`src/rtl/lifo_pkg.sv`:
```
// Shared definitions for the lifo_param stack: derived widths and the {push,pop} op encoding.
package lifo_pkg;

    function automatic int unsigned cnt_w(input int unsigned depth);
        return $clog2(depth + 1);
    endfunction

    function automatic int unsigned ptr_w(input int unsigned depth);
        return $clog2(depth);
    endfunction

    typedef enum logic [1:0] {
        OP_IDLE = 2'b00,
        OP_POP  = 2'b01,
        OP_PUSH = 2'b10,
        OP_REPL = 2'b11
    } op_e;

endpackage

```
`src/rtl/lifo_param_if.sv`:
```
// Push/pop request and status bundle between a stack user (master) and lifo_param (slave).
interface lifo_param_if
    import lifo_pkg::*;
#(
    parameter int unsigned DATA_W = 8,
    parameter int unsigned DEPTH  = 16
);
    localparam int unsigned CNT_W = cnt_w(DEPTH);

    logic              push;
    logic              pop;
    logic [DATA_W-1:0] wr_data;
    logic [DATA_W-1:0] rd_data;
    logic              rd_valid;
    logic [DATA_W-1:0] top;
    logic [CNT_W-1:0]  count;
    logic              full;
    logic              empty;
    logic              almost_full;
    logic              error;

    modport master (
        output push, pop, wr_data,
        input  rd_data, rd_valid, top, count, full, empty, almost_full, error
    );

    modport slave (
        input  push, pop, wr_data,
        output rd_data, rd_valid, top, count, full, empty, almost_full, error
    );

endinterface

```
`src/rtl/lifo_mem.sv`:
```
// DEPTH x DATA_W register array: one synchronous write port, one asynchronous read port.
module lifo_mem
    import lifo_pkg::*;
#(
    parameter int unsigned DATA_W = 8,
    parameter int unsigned DEPTH  = 16
) (
    input  logic                      clk,
    input  logic                      i_we,
    input  logic [ptr_w(DEPTH)-1:0]   i_waddr,
    input  logic [DATA_W-1:0]         i_wdata,
    input  logic [ptr_w(DEPTH)-1:0]   i_raddr,
    output logic [DATA_W-1:0]         o_rdata
);
    logic [DATA_W-1:0] r_mem [DEPTH];

    always_ff @(posedge clk) begin
        if (i_we) begin
            r_mem[i_waddr] <= i_wdata;
        end
    end

    assign o_rdata = r_mem[i_raddr];

endmodule

```
`src/rtl/lifo_param.sv`:
```
// Parametrised LIFO with replace-on-push+pop, peek, count and almost-full.
// Define LIFO_WRAP_EN to make push-when-full overwrite the oldest entry instead of erroring.
module lifo_param
    import lifo_pkg::*;
#(
    parameter int unsigned DATA_W    = 8,
    parameter int unsigned DEPTH     = 16,
    parameter int unsigned AF_THRESH = DEPTH - 2
) (
    input  logic        clk,
    input  logic        rst,
    lifo_param_if.slave bus
);
    localparam int unsigned CNT_W = cnt_w(DEPTH);
    localparam int unsigned PTR_W = ptr_w(DEPTH);
    localparam logic [PTR_W-1:0] PTR_ONE = PTR_W'(1);
    localparam logic [CNT_W-1:0] CNT_ONE = CNT_W'(1);

    logic [PTR_W-1:0]  r_sp;
    logic [CNT_W-1:0]  r_count;
    logic [DATA_W-1:0] r_rd_data;
    logic              r_rd_valid;
    logic              r_error;

    op_e               w_op;
    logic              w_empty;
    logic              w_full;
    logic [PTR_W-1:0]  w_top_addr;
    logic [DATA_W-1:0] w_top_data;
    logic              w_we;
    logic [PTR_W-1:0]  w_waddr;

    assign w_op       = op_e'({bus.push, bus.pop});
    assign w_empty    = (r_count == '0);
    assign w_full     = (r_count == CNT_W'(DEPTH));
    assign w_top_addr = r_sp - PTR_ONE;

    lifo_mem #(
        .DATA_W (DATA_W),
        .DEPTH  (DEPTH)
    ) u_mem (
        .clk     (clk),
        .i_we    (w_we),
        .i_waddr (w_waddr),
        .i_wdata (bus.wr_data),
        .i_raddr (w_top_addr),
        .o_rdata (w_top_data)
    );

    // When full the ring is closed, so sp already points at the oldest slot.
    always_comb begin
        w_we    = 1'b0;
        w_waddr = r_sp;
        case (w_op)
            OP_PUSH: begin
`ifdef LIFO_WRAP_EN
                w_we = 1'b1;
`else
                w_we = !w_full;
`endif
            end
            OP_REPL: begin
                w_we    = !w_empty;
                w_waddr = w_top_addr;
            end
            default: ;
        endcase
    end

    always_ff @(posedge clk or negedge rst) begin
        if (!rst) begin
            r_sp       <= '0;
            r_count    <= '0;
            r_rd_data  <= '0;
            r_rd_valid <= 1'b0;
            r_error    <= 1'b0;
        end else begin
            r_rd_valid <= 1'b0;
            r_error    <= 1'b0;
            case (w_op)
                OP_PUSH: begin
                    if (!w_full) begin
                        r_sp    <= r_sp + PTR_ONE;
                        r_count <= r_count + CNT_ONE;
                    end else begin
`ifdef LIFO_WRAP_EN
                        r_sp <= r_sp + PTR_ONE;
`else
                        r_error <= 1'b1;
`endif
                    end
                end
                OP_POP: begin
                    if (!w_empty) begin
                        r_rd_data  <= w_top_data;
                        r_rd_valid <= 1'b1;
                        r_sp       <= r_sp - PTR_ONE;
                        r_count    <= r_count - CNT_ONE;
                    end else begin
                        r_error <= 1'b1;
                    end
                end
                OP_REPL: begin
                    r_rd_valid <= 1'b1;
                    r_rd_data  <= w_empty ? bus.wr_data : w_top_data;
                end
                default: ;
            endcase
        end
    end

    assign bus.rd_data     = r_rd_data;
    assign bus.rd_valid    = r_rd_valid;
    assign bus.error       = r_error;
    assign bus.count       = r_count;
    assign bus.empty       = w_empty;
    assign bus.full        = w_full;
    assign bus.almost_full = (r_count >= CNT_W'(AF_THRESH));
    assign bus.top         = w_empty ? '0 : w_top_data;

endmodule
```
`src/flat_wrapper.sv`:
```
// flat-port wrapper written by rule: the top's interface ports become plain ports
module lifo_param_flat import lifo_pkg::*;
#(
    parameter int unsigned DATA_W    = 8,
    parameter int unsigned DEPTH     = 16,
    parameter int unsigned AF_THRESH = DEPTH - 2
)
  (clk, rst, bus_push, bus_pop, bus_wr_data, bus_rd_data, bus_rd_valid, bus_top, bus_count, bus_full, bus_empty, bus_almost_full, bus_error);
  lifo_param_if #(.DATA_W(DATA_W), .DEPTH(DEPTH)) bus_i ();
  input  logic clk;
  input  logic rst;
  input wire logic [$bits(bus_i.push)-1:0] bus_push;
  input wire logic [$bits(bus_i.pop)-1:0] bus_pop;
  input wire logic [$bits(bus_i.wr_data)-1:0] bus_wr_data;
  output wire logic [$bits(bus_i.rd_data)-1:0] bus_rd_data;
  output wire logic [$bits(bus_i.rd_valid)-1:0] bus_rd_valid;
  output wire logic [$bits(bus_i.top)-1:0] bus_top;
  output wire logic [$bits(bus_i.count)-1:0] bus_count;
  output wire logic [$bits(bus_i.full)-1:0] bus_full;
  output wire logic [$bits(bus_i.empty)-1:0] bus_empty;
  output wire logic [$bits(bus_i.almost_full)-1:0] bus_almost_full;
  output wire logic [$bits(bus_i.error)-1:0] bus_error;
  assign bus_i.push = bus_push;
  assign bus_i.pop = bus_pop;
  assign bus_i.wr_data = bus_wr_data;
  assign bus_rd_data = bus_i.rd_data;
  assign bus_rd_valid = bus_i.rd_valid;
  assign bus_top = bus_i.top;
  assign bus_count = bus_i.count;
  assign bus_full = bus_i.full;
  assign bus_empty = bus_i.empty;
  assign bus_almost_full = bus_i.almost_full;
  assign bus_error = bus_i.error;
  lifo_param #(.DATA_W(DATA_W), .DEPTH(DEPTH), .AF_THRESH(AF_THRESH)) u_core (.clk(clk), .rst(rst), .bus(bus_i));
endmodule
```
`config.mk`:
```
export PLATFORM = asap7
export DESIGN_NAME = lifo_param_flat
export DESIGN_NICKNAME = d
export VERILOG_FILES = /design/src/rtl/lifo_pkg.sv /design/src/rtl/lifo_param_if.sv /design/src/rtl/lifo_mem.sv /design/src/rtl/lifo_param.sv /design/src/flat_wrapper.sv
export SDC_FILE = /design/constraint.sdc
export NUM_CORES = 1
export LEC_CHECK = 0
export BUFFER_PORTS_ARGS = -buffer_cell BUFx4_ASAP7_75t_R
export CAP_MARGIN = 40
export CELL_PAD_IN_SITES_DETAIL_PLACEMENT = 2
export CELL_PAD_IN_SITES_GLOBAL_PLACEMENT = 2
export CORE_ASPECT_RATIO = 0.75
export CORE_MARGIN = 1.5
export CORE_UTILIZATION = 42
export CORNER = WC
export DETAILED_ROUTE_END_ITERATION = 7
export PLACE_DENSITY_LB_ADDON = 0.1
export SLEW_MARGIN = 20
export SYNTH_ARGS = -nofsm -noshare
export SYNTH_HDL_FRONTEND = slang
export SYNTH_HIERARCHICAL = 1
export SYNTH_MINIMUM_KEEP_SIZE = 0
export SYNTH_SLANG_ARGS = --single-unit
```
`constraint.sdc`:
```
# times in ps, capacitances in fF
create_clock -name clk -period 910 [get_ports clk]
set_input_delay 273 -clock clk [delete_from_list [all_inputs] [get_ports clk]]
set_output_delay 273 -clock clk [all_outputs]
set_load 1 [all_outputs]
```
==> flow_summary.ini <==
[route]
drt_pass1_iterations = 4
drtIter0Drc = 217
wl_per_cell_um = 2.780
ant_nets = 0
drt-total-wl_um = 2755
route.vias.total = 7654
drcViolationCount = 0
routed_via_density = 7.724

[cells_and_area]
multi_input_area_um2 = 54.63
num_antenna_cells = 0
fillerInstances = 1621
fin_area_um2 = 122.3
layout.cells.non_filler = 991
regArea_um2 = 44.53
syn2layout_area_growth_pct = 9.589
fin_nets = 889
drive_gt1_frac = 0.4083

[synth]
ys_seq_elements = 147
syn-cell-area_um2 = 111.6
synth-async-reset-ratio = 0.1293
yosys_warnings = 34
synthDistinctLibCells = 44
synthCells = 830
synth-seq-area-share = 0.3990
syn_area_per_cell_um2 = 0.1345
synth-main-ff-cell = DFFHQNx1

[clock_network]
hold_buffers = 0
htree_num_levels = 4
numCtsBuffers = 17
clock_latency_ps = 126
cts_root_buf = BUFx4
cts_tree = done
cts.sinks = 147
path_clk_slew_ps = 24
clockBufferDepth = 2

[die]
die_w_um = 21.82
pin_count = 38
start_util = 0.4313
rows = 51
die_area_um2 = 373.5
core_area_um2 = 258.8
die_y_um = 17.12

[timing]
fin_crit_ps = 916.5
finalSetupViolCount = 5
finalCritPeriodShare = 1.007
max_freq_mhz = 1091
skew_ps = 8.032
max_slew_margin = 0.2493
worstMarginPinSlew_ps = 240.2
final-max-slew-violation-count = 0
rsz0062_at_grt = yes
setup_ws_ps = -6.517
hold_violations = 0

[power]
power_density_nw_per_um2 = 9491
p_leak_nw = 1348
peakVddDrop_mv = 2.192

[worst_hold_path]
hp-class = reg2reg

[critical_path]
crit_path_start_kind = flip-flop
arrival_ps = 644
required_ps = 637
worstSetupPathType = reg2out
endpoint_kind = primary output
worstPathMaxFanout = 7

[placement]
io_buffer_count = 37
dp_cells = 931
gp_congestion = 0.5645
dp_hpwl_um = 1794
place_area_um2 = 111.6

[run]
maxCapViolations = 0

[grt]
grt_pass1_wl_um = 4200
grt_pass1_vias = 7173
track_usage = 0.08946
globalRouteOverflowTotal = 0
grt_max_degree = 41

[outcome]
violations = negative setup slack
outcome = complete, but fails checks
## worst paths after layout
path | to | cells after the start | startpoint | slack (ps)
setup / recovery | bus_top[1] | 10 | u_core/r_sp[0]$_DFFE_PN0P_ | -7
hold / removal | u_core/u_mem/r_mem[13][0]$_DFFE_PP_ | 2 | u_core/u_mem/r_mem[13][0]$_DFFE_PP_ | 98
setup reg to reg | u_core/u_mem/r_mem[10][5]$_DFFE_PP_ | 8 | u_core/r_sp[0]$_DFFE_PN0P_ | 263
hold reg to reg | u_core/u_mem/r_mem[13][0]$_DFFE_PP_ | 2 | u_core/u_mem/r_mem[13][0]$_DFFE_PP_ | 98
max in group asynchronous | u_core/r_sp[0]$_DFFE_PN0P_ | 1 | rst | 716
min in group asynchronous | u_core/bus.rd_data[7]$_DFFE_PN0P_ | 1 | rst | 154
## area by class of cell
cell class,instances,area share
inverter,92,0.03385
clock buffer,23,0.04077
tap,102,0.02432
clock inverter,9,0.005960
timing repair buffer,78,0.07760
tie,19,0.006795
sequential,147,0.3640
multi-input combinational,521,0.4467
## sequential cells by signal, summed over array words and instances (netlist names)
register	count
u_core/bus.count	5
u_core/bus.error	1
u_core/bus.rd_data	8
u_core/bus.rd_valid	1
u_core/r_sp	4
u_core/u_mem/r_mem	128
## worst max-delay path, cell delays in order, from the launching register on
cell and delay [ps]:
DFFASRHQNx1 106, BUFx3 40, XNOR2x2 60, BUFx6f 46
BUFx12f 34, NAND2x2 12, OA211x2 59, OA33x2 64
AND2x4 35, AND2x4 28, BUFx6f 25
## through the flow
stage,hold slack (ps),TNS [ps],power (W),setup WS [ps],utilization
5_1_grt,101.5,-201.3,0.001203,-30.00,0.4727
6_report,97.87,-22.94,0.001161,-6.517,0.4727
4_1_cts,98.51,-51.57,0.001163,-10.68,0.4697
3_5_place_dp,97.57,0,0.0009185,79.76,0.4313
3_3_place_gp,97.22,0,0.0009095,92.32,0.4313
2_1_floorplan,94.46,0,0.0008290,145.4,-
## cells by family (layout without fill, tap and decap cells)
group | after synthesis | in the layout | synth area share
compound gates | 248 | 248 | 0.2515
simple gates | 259 | 259 | 0.2123
other cells | 1 | 19 | 0.0003919
buf+inv | 162 | 202 | 0.1174
flops | 147 | 147 | 0.3990
fa+ha+maj | 1 | 1 | 0.001829
xor+xnor | 12 | 13 | 0.01764
## where the power goes
group          internal [W]  switching [W]  leakage [nW]
sequential         0.000287      0.0000587           462
combinational      0.000380       0.000279           771
clock             0.0000940      0.0000620           115
total              0.000760       0.000399          1350
## synth_stat cells (2+ instances only)
cell / n / area, um^2
AO21x2: 8 / 0.8165
NAND2x2: 2 / 0.2916
OA21x2: 98 / 10.00
OA31x2: 2 / 0.4374
INVx2: 3 / 0.1750
DFFHQNx1: 128 / 37.32
AO22x2: 9 / 1.312
OA211x2: 66 / 7.698
BUFx12f: 8 / 2.100
AND2x4: 8 / 1.166
OAI22x1: 2 / 0.2916
OR4x1: 6 / 0.6124
OA33x2: 16 / 2.333
XNOR2x1: 3 / 0.5249
BUFx2: 25 / 1.823
BUFx6f: 31 / 4.520
DFFASRHQNx1: 19 / 7.203
OR3x1: 3 / 0.2624
AND3x1: 11 / 0.9623
OR2x2: 2 / 0.1750
OR5x1: 8 / 0.9331
AO21x1: 31 / 2.712
XNOR2x2: 8 / 1.283
INVx1: 87 / 3.805
NAND2x1: 166 / 14.52
NOR2x1: 35 / 3.062
BUFx3: 6 / 0.5249
AND2x2: 14 / 1.225
AO22x1: 9 / 1.181
AO31x2: 2 / 0.4666
## what timing repair did
| item | CTS | global route |
|---|---|---|
| setup endpoints to repair | 8 | 8 |
| gates resized for setup | 51 | 0 |
| cloned | 9 | 0 |
| setup buffers | 13 | 0 |
| pin swaps | 25 | 7 |
## cell usage in the layout, fill, tap and decap left out, types with 9 or more instances in the layout
| cell type | n |
|---|---|
| BUFx6f | 16 |
| OA21x2 | 98 |
| AO21x1 | 31 |
| AO22x1 | 9 |
| OA211x2 | 66 |
| AND2x4 | 10 |
| AND2x2 | 12 |
| DFFHQNx1 | 128 |
| NAND2x2 | 9 |
| AO22x2 | 9 |
| NOR2x1 | 35 |
| BUFx4f | 13 |
| INVx1 | 87 |
| BUFx10 | 17 |
| OA33x2 | 16 |
| DFFASRHQNx1 | 19 |
| AND3x1 | 11 |
| BUFx4 | 30 |
| BUFx2 | 13 |
| NAND2x1 | 159 |
| TIEHIx1 | 19 |
## per-layer routing
layer,vias to the layer above,global-route usage,wire length (um)
M1,2848,-,-
M2,4435,0.2312,1288
M3,317,0.1661,1243
M4,54,0.02142,168
M5,0,0.01805,54
M6,0,0,0
M7,-,0,0
No activity file was read; power rests on OpenSTA's default activity.
